==> config.mk <==
export PLATFORM = asap7
export DESIGN_NAME = branch_sequencer
export DESIGN_NICKNAME = d
export VERILOG_FILES = /design/src/rtl/branch_sequencer.sv
export SDC_FILE = /design/constraint.sdc
export NUM_CORES = 1
export LEC_CHECK = 0
export ABC_AREA = 1
export BUFFER_PORTS_ARGS = -buffer_cell BUFx4_ASAP7_75t_R
export CAP_MARGIN = 20
export CORE_AREA = 1.5 1.5 6 7.3
export CORNER = TC
export DETAILED_ROUTE_END_ITERATION = 12
export DIE_AREA = 0 0 7.5 8.8
export GPL_ROUTABILITY_DRIVEN = 0
export PLACE_DENSITY = 0.72
export RECOVER_POWER = 25
export SETUP_SLACK_MARGIN = 15.0
export SYNTH_ARGS = -nofsm -noshare
export SYNTH_HDL_FRONTEND = slang
export SYNTH_SLANG_ARGS = --single-unit
==> constraint.sdc <==
# times in ps, capacitances in fF
create_clock -name clk -period 253 [get_ports clk]
set_clock_uncertainty 15 [all_clocks]
set_input_delay 25.3 -clock clk [delete_from_list [all_inputs] [get_ports clk]]
set_output_delay 25.3 -clock clk [all_outputs]
set_load 2 [all_outputs]
==> src/rtl/branch_sequencer.sv <==
// Branch resolver: accepts one control-transfer per IDLE cycle, decides on the accept edge, registered outputs one cycle later.
// Busy 1 cycle (j/jt/jf/jr) or 2 cycles (jal) with br_ready low; optional counters under BRANCH_STATS_EN.
module branch_sequencer (
  input  logic        clk,
  input  logic        reset,
  input  logic        flag_we,
  input  logic        O_in,
  input  logic        S_in,
  input  logic        C_in,
  input  logic        Z_in,
  input  logic        br_valid,
  input  logic [2:0]  OP_TF,
  input  logic [2:0]  cond,
  output logic        br_ready,
  output logic [1:0]  pc_sel,
  output logic        link_we,
  output logic        flush,
  output logic        taken,
  output logic [3:0]  flags_q
`ifdef BRANCH_STATS_EN
  ,
  output logic [15:0] br_count,
  output logic [15:0] taken_count
`endif
);

  localparam logic [2:0] OP_JF  = 3'b000;
  localparam logic [2:0] OP_JT  = 3'b001;
  localparam logic [2:0] OP_J   = 3'b010;
  localparam logic [2:0] OP_JAL = 3'b011;
  localparam logic [2:0] OP_JR  = 3'b100;

  localparam logic [1:0] PC_INC = 2'b00;
  localparam logic [1:0] PC_IMM = 2'b01;
  localparam logic [1:0] PC_REG = 2'b10;

  typedef enum logic [1:0] {
    ST_IDLE  = 2'b00,
    ST_LINK  = 2'b01,
    ST_FLUSH = 2'b10
  } state_t;

  state_t     state;
  logic [3:0] flags_eff;
  logic       cond_val;
  logic       is_branch;
  logic       br_taken;
  logic       accept;

  // A flag write in the accept cycle is forwarded so the branch sees the newest ALU result.
  always_comb begin
    flags_eff = flag_we ? {O_in, S_in, C_in, Z_in} : flags_q;
    cond_val  = 1'b0;
    case (cond)
      3'b000:  cond_val = 1'b1;
      3'b001:  cond_val = flags_eff[2];
      3'b010:  cond_val = flags_eff[0];
      3'b100:  cond_val = flags_eff[1];
      3'b101:  cond_val = flags_eff[2] & flags_eff[0];
      3'b111:  cond_val = flags_eff[3];
      default: cond_val = 1'b0;
    endcase
  end

  always_comb begin
    is_branch = 1'b0;
    br_taken  = 1'b0;
    case (OP_TF)
      OP_JF:               begin is_branch = 1'b1; br_taken = ~cond_val; end
      OP_JT:               begin is_branch = 1'b1; br_taken = cond_val;  end
      OP_J, OP_JAL, OP_JR: begin is_branch = 1'b1; br_taken = 1'b1;      end
      default:             begin is_branch = 1'b0; br_taken = 1'b0;      end
    endcase
    accept = br_valid & br_ready;
  end

  always_ff @(posedge clk or posedge reset) begin
    if (reset) begin
      state    <= ST_IDLE;
      br_ready <= 1'b1;
      pc_sel   <= PC_INC;
      link_we  <= 1'b0;
      flush    <= 1'b0;
      taken    <= 1'b0;
      flags_q  <= 4'b0000;
    end else begin
      if (flag_we)
        flags_q <= {O_in, S_in, C_in, Z_in};
      // Defaults describe the next IDLE cycle; each state overrides what it drives.
      br_ready <= 1'b1;
      pc_sel   <= PC_INC;
      link_we  <= 1'b0;
      flush    <= 1'b0;
      taken    <= 1'b0;
      case (state)
        ST_IDLE: begin
          if (accept && br_taken) begin
            taken    <= 1'b1;
            br_ready <= 1'b0;
            if (OP_TF == OP_JAL) begin
              state   <= ST_LINK;
              link_we <= 1'b1;
              pc_sel  <= PC_IMM;
            end else begin
              state  <= ST_FLUSH;
              flush  <= 1'b1;
              pc_sel <= (OP_TF == OP_JR) ? PC_REG : PC_IMM;
            end
          end
        end
        ST_LINK: begin
          state    <= ST_FLUSH;
          flush    <= 1'b1;
          pc_sel   <= PC_IMM;
          br_ready <= 1'b0;
        end
        ST_FLUSH: state <= ST_IDLE;
        default:  state <= ST_IDLE;
      endcase
    end
  end

`ifdef BRANCH_STATS_EN
  always_ff @(posedge clk or posedge reset) begin
    if (reset) begin
      br_count    <= 16'h0000;
      taken_count <= 16'h0000;
    end else if (accept) begin
      if (is_branch)
        br_count <= br_count + 16'h0001;
      if (br_taken)
        taken_count <= taken_count + 16'h0001;
    end
  end
`endif

endmodule

==> asap7_excerpts/config.mk <==
# Excerpt of asap7/config.mk
# The design's config.mk overrides what is set with ?=.
export DONT_USE_CELLS          = *x1p*_ASAP7* *xp*_ASAP7*
export DONT_USE_CELLS          += SDF* ICG*
export IO_PLACER_H             ?= M4
export IO_PLACER_V             ?= M5
export PLACE_DENSITY ?= 0.60
export MIN_ROUTING_LAYER       ?= M2
export MIN_CLK_ROUTING_LAYER   ?= M4
export MAX_ROUTING_LAYER       ?= M7
==> asap7_excerpts/tech.lef <==
# Excerpt of asap7/lef/asap7_tech_1x_201209.lef
LAYER M2
  TYPE ROUTING ;
  DIRECTION HORIZONTAL ;
  WIDTH 0.018 ;
  PITCH 0.045 0.036 ;
END M2
LAYER M3
  TYPE ROUTING ;
  DIRECTION VERTICAL ;
  PITCH 0.036 ;
  WIDTH 0.018 ;
END M3
LAYER M4
  TYPE ROUTING ;
  DIRECTION HORIZONTAL ;
  PITCH 0.048 ;
  WIDTH 0.024 ;
END M4
LAYER M5
  TYPE ROUTING ;
  DIRECTION VERTICAL ;
  PITCH 0.048 ;
  WIDTH 0.024 ;
END M5
LAYER M6
  TYPE ROUTING ;
  DIRECTION HORIZONTAL ;
  PITCH 0.064 ;
  WIDTH 0.032 ;
END M6
LAYER M7
  TYPE ROUTING ;
  DIRECTION VERTICAL ;
  PITCH 0.064 ;
  WIDTH 0.032 ;
  TYPE ROUTING ;
  DIRECTION VERTICAL ;
END M7
# Excerpt of asap7/lef/asap7sc7p5t_28_R_1x_220121a.lef
SITE asap7sc7p5t
  CLASS CORE ;
  SIZE 0.054 BY 0.270 ;
END asap7sc7p5t
==> asap7_excerpts/setRC.tcl <==
# Excerpt of asap7/setRC.tcl
# kohm/um and fF/um, for estimates until the routed wires are extracted.
set_layer_rc -layer M2 -resistance 4.62311E-02 -capacitance 1.84542E-01
set_layer_rc -layer M3 -resistance 3.63251E-02 -capacitance 1.53955E-01
set_layer_rc -layer M4 -resistance 2.03083E-02 -capacitance 1.89434E-01
set_layer_rc -layer M5 -resistance 1.93005E-02 -capacitance 1.71593E-01
set_layer_rc -layer M6 -resistance 1.18619E-02 -capacitance 1.76146E-01
set_layer_rc -layer M7 -resistance 1.25311E-02 -capacitance 1.47030E-01
set_wire_rc -signal -resistance 3.23151E-02 -capacitance 1.73323E-01
set_wire_rc -clock -resistance 5.13971E-02 -capacitance 1.44549E-01
==> asap7_excerpts/cells.lib <==
/* Excerpt of the cell library that the flow read, with its values unchanged. Cells: for some kinds
   of gate, the type with the most instances after synthesis (run 1). It also covers part of the
   worst setup path after layout (run 1). Delay tables are given for some arcs of that path, cut to
   the rows and columns near its slews and loads. Further tables are examples, with their first few
   index points only. All files have the units and conditions of the first. Other cells, attributes
   and tables are omitted. */
/* asap7/lib/NLDM/asap7sc7p5t_AO_RVT_TT_nldm_211120.lib.gz */
library (asap7sc7p5t_AO_RVT_TT_nldm_211120) {
  delay_model : table_lookup;
  capacitive_load_unit (1,ff);
  leakage_power_unit : "1pW";
  time_unit : "1ps";
  voltage_unit : "1V";
  input_threshold_pct_fall : 50;
  input_threshold_pct_rise : 50;
  nom_temperature : 25;
  nom_voltage : 0.7;
  output_threshold_pct_fall : 50;
  output_threshold_pct_rise : 50;
  slew_lower_threshold_pct_fall : 10;
  slew_lower_threshold_pct_rise : 10;
  slew_upper_threshold_pct_fall : 90;
  slew_upper_threshold_pct_rise : 90;
  operating_conditions (PVT_0P7V_25C) {
    process : 1;
    temperature : 25;
    voltage : 0.7;
  }
  lu_table_template (delay_template_7x7_x1) {
    variable_1 : input_net_transition;
    variable_2 : total_output_net_capacitance;
  }
  cell (AOI21x1_ASAP7_75t_R) {
    area : 0.11664;
    pin (Y) {
      direction : output;
      function : "(!A1 * !B) + (!A2 * !B)";
      max_capacitance : 23.04;
      timing () {
        related_pin : "A2";
        timing_sense : negative_unate;
        timing_type : combinational;
        cell_rise (delay_template_7x7_x1) {
          index_1 ("5, 10, 20");
          index_2 ("0.72, 1.44, 2.88");
          values ( \
            "10.2534, 13.0825, 18.6841", \
            "11.6247, 14.4887, 20.0967", \
            "14.1163, 17.1697, 22.8172" \
          );
        }
      }
    }
    pin (A1) {
      direction : input;
      capacitance : 1.11252;
    }
    pin (A2) {
      direction : input;
      capacitance : 0.963289;
    }
    pin (B) {
      direction : input;
      capacitance : 1.13437;
    }
  }
}
/* asap7/lib/NLDM/asap7sc7p5t_INVBUF_RVT_TT_nldm_220122.lib.gz */
library (asap7sc7p5t_INVBUF_RVT_TT_nldm_211120) {
  lu_table_template (delay_template_7x7_x1) {
    variable_1 : input_net_transition;
    variable_2 : total_output_net_capacitance;
  }
  cell (BUFx6f_ASAP7_75t_R) {
    area : 0.1458;
    pin (Y) {
      direction : output;
      function : "A";
      max_capacitance : 184.32;
      timing () {
        related_pin : "A";
        timing_sense : positive_unate;
        timing_type : combinational;
        cell_fall (delay_template_7x7_x1) {
          index_1 ("10, 20");
          index_2 ("2.88, 5.76");
          values ( \
            "17.6858, 19.9362", \
            "21.2604, 23.4789" \
          );
        }
      }
    }
    pin (A) {
      direction : input;
      capacitance : 1.20287;
    }
  }
  cell (INVx1_ASAP7_75t_R) {
    area : 0.04374;
    leakage_power () {
      value : 51.1588;
    }
    pin (Y) {
      direction : output;
      function : "!A";
      max_capacitance : 46.08;
    }
    pin (A) {
      direction : input;
      capacitance : 0.619928;
    }
  }
}
/* asap7/lib/NLDM/asap7sc7p5t_OA_RVT_TT_nldm_211120.lib.gz */
library (asap7sc7p5t_OA_RVT_TT_nldm_211120) {
  lu_table_template (delay_template_7x7_x1) {
    variable_1 : input_net_transition;
    variable_2 : total_output_net_capacitance;
  }
  cell (OAI21x1_ASAP7_75t_R) {
    area : 0.11664;
    leakage_power () {
      value : 140.085;
    }
    pin (Y) {
      direction : output;
      function : "(!A1 * !A2) + (!B)";
      max_capacitance : 46.08;
      timing () {
        related_pin : "A2";
        timing_sense : negative_unate;
        timing_type : combinational;
        cell_fall (delay_template_7x7_x1) {
          index_1 ("10, 20, 40");
          index_2 ("0.72, 1.44, 2.88");
          values ( \
            "9.15038, 11.2579, 15.4091", \
            "11.1191, 13.4981, 17.8524", \
            "14.0621, 16.9359, 21.9755" \
          );
        }
      }
    }
    pin (A1) {
      direction : input;
      capacitance : 1.1124;
    }
    pin (A2) {
      direction : input;
      capacitance : 0.952497;
    }
    pin (B) {
      direction : input;
      capacitance : 1.25069;
    }
  }
}
/* asap7/lib/NLDM/asap7sc7p5t_SEQ_RVT_TT_nldm_220123.lib */
library (asap7sc7p5t_SEQ_RVT_TT_nldm_220123) {
  lu_table_template (delay_template_7x7) {
    variable_1 : input_net_transition;
    variable_2 : total_output_net_capacitance;
  }
  power_lut_template (passive_power_template_7x1) {
    variable_1 : input_transition_time;
  }
  cell (DFFASRHQNx1_ASAP7_75t_R) {
    area : 0.37908;
    leakage_power () {
      value : 288.555;
    }
    pin (QN) {
      direction : output;
      function : "IQN";
      max_capacitance : 46.08;
      timing () {
        related_pin : "CLK";
        timing_sense : non_unate;
        timing_type : rising_edge;
        cell_rise (delay_template_7x7) {
          index_1 ("20, 40, 80");
          index_2 ("2.88, 5.76, 11.52");
          values ( \
            "70.0939, 84.197, 108.496", \
            "75.668, 89.7751, 114.05", \
            "83.5705, 97.6775, 121.97" \
          );
        }
      }
    }
    pin (CLK) {
      direction : input;
      capacitance : 0.462899;
      internal_power () {
        when : "(!D * !RESETN * !SETN * !QN)";
        rise_power (passive_power_template_7x1) {
          index_1 ("5, 10, 20");
          values ( \
            "0.267014, 0.264108, 0.259228" \
          );
        }
      }
    }
    pin (D) {
      direction : input;
      capacitance : 0.561679;
    }
    pin (RESETN) {
      direction : input;
      capacitance : 0.73979;
    }
    pin (SETN) {
      direction : input;
      capacitance : 1.07945;
    }
    ff (IQN,IQNN) {
      clear : "!SETN";
      clocked_on : "CLK";
      next_state : "!D";
      preset : "!RESETN";
    }
  }
}
/* asap7/lib/NLDM/asap7sc7p5t_SIMPLE_RVT_TT_nldm_211120.lib.gz */
library (asap7sc7p5t_SIMPLE_RVT_TT_nldm_211120) {
  lu_table_template (delay_template_7x7_x1) {
    variable_1 : input_net_transition;
    variable_2 : total_output_net_capacitance;
  }
  cell (NAND2x1_ASAP7_75t_R) {
    area : 0.08748;
    pin (Y) {
      direction : output;
      function : "(!A) + (!B)";
      max_capacitance : 46.08;
      timing () {
        related_pin : "A";
        timing_sense : negative_unate;
        timing_type : combinational;
        cell_fall (delay_template_7x7_x1) {
          index_1 ("20, 40, 80");
          index_2 ("1.44, 2.88, 5.76");
          values ( \
            "13.1409, 17.5877, 25.8649", \
            "16.3091, 21.5071, 30.6774", \
            "20.5129, 27.1652, 38.1793" \
          );
        }
      }
    }
    pin (A) {
      direction : input;
      capacitance : 0.990183;
    }
    pin (B) {
      direction : input;
      capacitance : 0.990331;
    }
  }
  cell (NOR2x1_ASAP7_75t_R) {
    area : 0.08748;
    leakage_power () {
      value : 82.0628;
    }
    pin (Y) {
      direction : output;
      function : "(!A * !B)";
      max_capacitance : 46.08;
    }
    pin (A) {
      direction : input;
      capacitance : 1.00136;
    }
    pin (B) {
      direction : input;
      capacitance : 1.01718;
    }
  }
  cell (NOR2x2_ASAP7_75t_R) {
    area : 0.1458;
    pin (Y) {
      direction : output;
      function : "(!A * !B)";
      max_capacitance : 92.16;
      timing () {
        related_pin : "B";
        timing_sense : negative_unate;
        timing_type : combinational;
        cell_rise (delay_template_7x7_x1) {
          index_1 ("5, 10, 20");
          index_2 ("1.44, 2.88, 5.76");
          values ( \
            "8.34589, 11.2507, 17.0118", \
            "9.89096, 12.8734, 18.6496", \
            "12.4282, 16.01, 21.7877" \
          );
        }
      }
    }
    pin (A) {
      direction : input;
      capacitance : 1.93079;
    }
    pin (B) {
      direction : input;
      capacitance : 2.05083;
    }
  }
}
# Use of the excerpt's cells after synthesis (run 1)
synth_cells_by_type:
  columns: ["cell", "n", "area_um2"]
  rows:
  - ["INVx1", 23, 1.006]
  - ["DFFASRHQNx1", 12, 4.549]
  - ["OAI21x1", 11, 1.283]
  - ["NOR2x1", 11, 0.962]
  - ["NAND2x1", 8, 0.700]
  - ["AOI21x1", 4, 0.467]
  - ["NOR2x2", 2, 0.292]
  - ["types not in the excerpt (9)", 16, 1.895]
  - ["total", 87, 11.154]

# Cell delays on the worst setup path of the routed design (run 1)
# Loads are pin plus wire capacitance. Wire resistance can move a delay away from a plain table lookup.
layout_path_start:
  kind: "flip-flop to flip-flop"
  launch_clk_at_ps: 40.1
layout_path_arcs:
  columns: ["cell", "pins", "edge_in_out", "input_wire_delay_ps", "in_slew_ps", "load_cap_fF", "cell_delay_ps"]
  rows:
  - ["DFFASRHQNx1", "CLK to QN", "rise to rise", 0.0, 22.4, 2.91, 70.8]
  - ["NAND2x1", "A to Y", "rise to fall", 0.2, 39.9, 1.50, 16.5]
  - ["AOI21x1", "A2 to Y", "fall to rise", 0.1, 16.7, 2.10, 18.8]
  - ["NOR2x2", "B to Y", "rise to fall", 0.2, 26.6, 2.07, 14.5]
  - ["NOR2x2", "B to Y", "fall to rise", 0.2, 15.9, 3.04, 15.0]
  - ["OAI21x1", "A2 to Y", "rise to fall", 0.3, 19.3, 1.86, 14.6]
  - ["NAND2x1", "B to Y", "fall to rise", 0.2, 20.4, 1.41, 16.7]
  - ["OAI21x1", "A1 to Y", "rise to fall", 0.1, 21.4, 2.04, 15.1]
  - ["BUFx6f", "A to Y", "fall to fall", 0.1, 19.1, 5.45, 22.4]
  - ["OAI21x1", "A2 to Y", "fall to rise", 1.0, 12.1, 0.80, 12.5]
layout_path_end:
  arrival_ps: 259.2
  required_time_ps: 260.5
  setup_slack_ps: 1.3

==> results of run 1 <==
[worst max-delay path: stages (launching register included)]
cell and delay (ps):
DFFASRHQNx1 71, NAND2x1 16, AOI21x1 19, NOR2x2 15
NOR2x2 15, OAI21x1 15, NAND2x1 17, OAI21x1 15
BUFx6f 22, OAI21x1 13
[report_power, final]
part / total (W) / switching (W) / internal (W)
registers: 0.0000472 / 0.00000243 / 0.0000448
clock network: 0.0000435 / 0.0000182 / 0.0000253
logic: 0.0000484 / 0.0000247 / 0.0000237
total: 0.000139 / 0.0000453 / 0.0000938
[registers in the layout, indices dropped and copies added, names as in the netlist]
name,flops
br_ready,1
flags_q,4
flush,1
link_we,1
pc_sel,2
state,2
taken,1
[worst min path at each step]
| stage | cells past startpoint | slack (ps) | startpoint | endpoint |
|---|---|---|---|---|
| floorplan | 1 | 15 | reset | flags_q[0] |
| global placement | 3 | 42 | reset | flags_q[1] |
| detailed placement | 3 | 42 | reset | flags_q[1] |
| CTS | 4 | 6 | OP_TF[0] | br_ready |
| global route | 4 | 6 | OP_TF[0] | br_ready |
| finish | 4 | 7 | OP_TF[0] | br_ready |
[per-stage QoR]
stage	area [µm²]	hold slack [ps]	setup slack [ps]
3_5_place_dp	15.3	42.1	-9.12
3_3_place_gp	15.3	41.8	-4.84
6_report	16.1	6.62	1.33
4_1_cts	16.2	6.00	2.73
2_1_floorplan	11.6	14.5	0.630
5_1_grt	16.1	5.75	-6.76
[cell type report]
type | count | area (µm²) | area share (%)
Timing Repair Buffer | 33 | 3.22 | 20.0
Clock buffer | 4 | 0.394 | 2.44
Inverter | 23 | 1.01 | 6.23
Tap cell | 42 | 1.22 | 7.59
Multi-Input combinational cell | 49 | 5.22 | 32.3
Tie cell | 12 | 0.525 | 3.25
Sequential cell | 12 | 4.55 | 28.2
[metal layers]
metal	vias to the layer above	share of wire, %	track usage (%)
M1	334	-	-
M2	395	35	7.33
M3	47	45	6.91
M4	19	8.2	0.865
M5	0	11	2.85
M6	0	0	0
M7	-	0	0
[cells in the final DEF (no fill, tap or decap)]
cell type / n
TIEHIx1: 12
NOR2x1: 11
NAND2x1: 8
NOR2x2: 2
AND2x4: 3
BUFx4: 23
BUFx8: 1
BUFx6f: 1
DFFASRHQNx1: 12
NAND2x2: 1
BUFx2: 7
AOI21x1: 4
NOR3x1: 2
OR3x1: 1
BUFx3: 5
OAI21x1: 11
AND2x2: 4
AO21x1: 2
INVx1: 23
[logic make-up (layout without fill, tap and decap cells)]
family,Yosys count,after routing,share of synthesized area [%]
buffers and inverters,25,60,12.0
AOI/OAI and AO/OA,17,17,17.3
and+or+nand+nor,32,32,29.5
DFF,12,12,40.8
other,1,12,0.392
[what timing repair did]
action | CTS | global route
pin swaps | 7 | 7
hold buffers | 3 | 0
endpoints found under the setup margin | 8 | 8
setup buffers | 2 | 0
hold endpoints to repair | 14 | 0
resized for setup | 0 | 0
==> impl_metrics.env, run 1 <==
export IMPL_slew_limit_headroom_pct=82.9
export IMPL_synth_area_leaders="DFFASRHQNx1 41%, OAI21x1 12%, INVx1 9.0%, NOR2x1 8.6%, NAND2x1 6.3%"
export IMPL_synth_seq_cells=12
export IMPL_worstRegToRegCells=9
export IMPL_end_kind="flip-flop"
export IMPL_grt_use_total_pct=3.64
export IMPL_utilization_pct=63.5
export IMPL_yosysTopAreaCell="DFFASRHQNx1"
export IMPL_grt_overflow_total=0
export IMPL_cts_tree="built"
export IMPL_yosysUniqueCellTypes=16
export IMPL_cap_violations=0
export IMPL_final_max_slew_viol_count=0
export IMPL_setup_tns_ps=0
export IMPL_finalHoldViolCount=0
export IMPL_design_core_area_um2=25.4
export IMPL_ys_top_cells_by_count="23 x INVx1, 12 x DFFASRHQNx1, 11 x NOR2x1, 11 x OAI21x1, 8 x NAND2x1"
export IMPL_root_buffer="BUFx2"
export IMPL_min_path_type="in2reg"
export IMPL_max_clock_freq_mhz=3970
export IMPL_async_reset_ff_share_pct=100
export IMPL_syn_inst=87
export IMPL_timing_rr_end="state[1]"
export IMPL_row_count=21
export IMPL_total_power_w=0.000139
export IMPL_timing_final_crit_period_ps=252
export IMPL_fill_cells=140
export IMPL_setup_viol=0
export IMPL_crit_arrival_ps=259
export IMPL_ir_drop_v=0.00368
export IMPL_start_kind="flip-flop"
export IMPL_die_height_um=8.80
export IMPL_clockBufferDepth=2
export IMPL_p_per_area_nw_per_um2=8620
export IMPL_syn_avg_cell_area_um2=0.128
export IMPL_cp_required_ps=261
export IMPL_placedCellCount=166
export IMPL_num_vias=795
export IMPL_leakagePower_nw=11.5
export IMPL_grt_pass1_wl_um=317
export IMPL_critPathMaxFanout=5
export IMPL_initial_core_util_pct=43.9
export IMPL_wl_m2_um=64
export IMPL_period_share_pct=99.5
export IMPL_status="finished, final reports clean"
export IMPL_drt_wirelength_per_cell_um=1.04
export IMPL_io_buffers=23
export IMPL_synth_most_common_cell="INVx1"
export IMPL_ys_seq_area_share_pct=40.8
export IMPL_syn_to_final_growth_pct=44.7
export IMPL_tightestPinTransition_ps=54.7
export IMPL_rsz0062_at_grt="true"
export IMPL_wl_um=182
export IMPL_die_width_um=7.50
export IMPL_ys_flop_type="DFFASRHQNx1"
export IMPL_dieArea_um2=66.0
export IMPL_crit_path_start="flags_q[0]"
export IMPL_hpwl_um=158
export IMPL_cts_buffers=3
export IMPL_final_cells=175
export IMPL_timing_rr_start="flags_q[0]"
export IMPL_antenna_left=0
export IMPL_clock_latency_ps=40
export IMPL_m3_length_um=82
export IMPL_final_layout_size_suffix_gt1_share_pct=35.3
export IMPL_clkTransAtPathRegs_ps=23
export IMPL_netlist_area_um2=11.2
export IMPL_ios=24
export IMPL_n_antenna_cell=0
export IMPL_yosysTopAreaCellShare_pct=40.8
export IMPL_grt_max_degree=13
export IMPL_via_per_inst=4.54
export IMPL_cts_max_level=1
export IMPL_grt_pass1_vias=776
export IMPL_clkSinkCount=12
export IMPL_crit_type="reg2reg"
export IMPL_dr_pass1_iters=2
export IMPL_remaining_drc_errors=0
export IMPL_m4_length_um=15
export IMPL_ys_warn_count=1
export IMPL_crit_end="state[1]"
export IMPL_nets=148
export IMPL_first_iter_violations=28
export IMPL_r2r_setup_slack_ps=1
Note: power is estimated with default switching activity, not from simulation.
==> run 2, diff against run 1 <==
- PLACE_DENSITY: 0.72 -> 0.78
==> impl_metrics.env, run 2 (synthesis results as in run 1) <==
export IMPL_use_m4_pct=0.803
export IMPL_die_height_um=8.80
export IMPL_critPathMaxFanout=7
export IMPL_grt_pass1_wl_um=327
export IMPL_cpMostUsedCell="OAI21x1"
export IMPL_setup_viol=0
export IMPL_grt_overflow_total=0
export IMPL_dieArea_um2=66.0
export IMPL_wl_um=180
export IMPL_tightestPinTransition_ps=95.8
export IMPL_io_buffers=23
export IMPL_grt_use_total_pct=3.79
export IMPL_mostFrequentLayoutCells="23 x INVx1, 23 x BUFx4, 12 x DFFASRHQNx1, 12 x TIEHIx1"
export IMPL_m4_length_um=9
export IMPL_cp_top_family="flip-flops"
export IMPL_ios=24
export IMPL_timing_final_crit_period_ps=252
export IMPL_total_power_w=0.000123
export IMPL_end_kind="flip-flop"
export IMPL_hold_path_startpoint="OP_TF[0]"
export IMPL_slew_limit_headroom_pct=70.1
export IMPL_crit_arrival_ps=259
export IMPL_final_cells=172
export IMPL_worstRegToRegCells=9
export IMPL_start_kind="flip-flop"
export IMPL_crit_type="reg2reg"
export IMPL_cp_required_ps=260
export IMPL_grtUsagem2_pct=7.07
export IMPL_row_count=21
export IMPL_via_per_inst=4.49
export IMPL_max_stage_delay_ps=73
export IMPL_finalHoldViolCount=0
export IMPL_die_width_um=7.50
export IMPL_grt_max_degree=13
export IMPL_final_layout_size_suffix_gt1_share_pct=33.8
export IMPL_crit_slowest_cell="DFFASRHQNx1"
export IMPL_grt_pass1_vias=813
export IMPL_r2r_setup_slack_ps=1
export IMPL_leakagePower_nw=11.1
export IMPL_drt_wirelength_per_cell_um=1.05
export IMPL_clock_latency_ps=39
export IMPL_clockBufferDepth=2
export IMPL_final_max_slew_viol_count=0
export IMPL_initial_core_util_pct=43.9
export IMPL_grt_busiest_layer="M3"
export IMPL_remaining_drc_errors=0
export IMPL_root_buffer="BUFx2"
export IMPL_min_path_type="in2reg"
export IMPL_syn_to_final_growth_pct=41.7
export IMPL_m3_length_um=91
export IMPL_min_delay_path_depth=4
export IMPL_worst_path_buf_inv=2
export IMPL_rsz0062_at_grt="true"
export IMPL_top_regs="flags_q: 4 flops, pc_sel: 2 flops, state: 2 flops"
export IMPL_design_core_area_um2=25.4
export IMPL_placedCellCount=164
export IMPL_min_to="br_ready"
export IMPL_largest_reg_flops=4
export IMPL_n_antenna_cell=0
export IMPL_timing_rr_end="state[1]"
export IMPL_p_per_area_nw_per_um2=7790
export IMPL_gr_usage_m3_pct=7.85
export IMPL_antenna_left=0
export IMPL_cts_buffers=3
export IMPL_largest_register="flags_q"
export IMPL_hpwl_um=168
export IMPL_dr_pass1_iters=3
export IMPL_first_iter_violations=24
export IMPL_period_share_pct=99.6
export IMPL_ir_drop_v=0.00364
export IMPL_clkSinkCount=12
export IMPL_crit_chain="NOR2x1 -> OAI21x1 -> NAND2x1 -> OAI21x1 -> BUFx3 -> NOR3x1 -> OAI21x1 -> BUFx6f -> OAI21x1"
export IMPL_cts_max_level=1
export IMPL_wl_m2_um=63
export IMPL_clkTransAtPathRegs_ps=19
export IMPL_timing_rr_start="flags_q[0]"
export IMPL_status="finished, final reports clean"
export IMPL_cap_violations=0
export IMPL_nets=146
export IMPL_num_vias=773
export IMPL_cts_tree="built"
export IMPL_cp_depth=9
export IMPL_max_clock_freq_mhz=3970
-- run 2: routing by layer --
metal / vias to the layer above / part of all wire (%)
M1: 329 / -
M4: 18 / 5.0
M7: - / 0
M3: 29 / 51
M2: 397 / 35
M6: 0 / 0
M5: 0 / 8.3
-- run 2: cell type report --
type / count / area [µm²]
tie: 12 / 0.525
sequential: 12 / 4.55
fill: 144 / 9.61
inverter: 23 / 1.01
tap: 42 / 1.22
multi-input combinational: 49 / 5.22
clock buffer: 3 / 0.219
timing repair buffer: 31 / 3.06
-- run 2: through the flow --
| step | setup WS, ps | instance area [µm²] | TNS, ps | utilization (%) | hold slack [ps] |
|---|---|---|---|---|---|
| after detailed placement | -12.1 | 15.1 | -75.4 | 59.6 | 43.2 |
| after global routing | -11.6 | 15.8 | -76.8 | 62.2 | 7.27 |
| after global placement | -7.45 | 15.1 | -46.9 | 59.6 | 42.5 |
| after CTS | 2.08 | 15.8 | 0 | 62.2 | 8.70 |
| final | 1.06 | 15.8 | 0 | 62.2 | 8.77 |
| after floorplan | 0.630 | 11.6 | 0 | - | 14.5 |
-- run 2: timing repair --
item | in CTS | in global routing
endpoints found under the hold margin | 13 | 0
endpoints found under the setup margin | 8 | 8
gates resized for setup | 0 | 0
hold buffers | 3 | 0
pin swaps | 7 | 0
setup buffers | 2 | 0
-- run 2: worst max path at each step --
stage	startpoint	endpoint	slack, ps
after floorplan	flags_q[0]	flush	0.6
after global placement	flag_we	flush	-7
after detailed placement	flags_q[0]	link_we	-12
after CTS	flags_q[0]	flush	2
after global routing	flags_q[0]	link_we	-12
final	flags_q[0]	state[1]	1
-- run 2: worst min-delay path: stages --
cell	delay, ps
BUFx4	21
AOI21x1	10
AOI21x1	13
OAI21x1	9
-- run 2: where the power goes --
part           switching, W  internal, W
Sequential       0.00000245    0.0000449
Combinational     0.0000246    0.0000231
Clock             0.0000159    0.0000122
Total             0.0000429    0.0000802
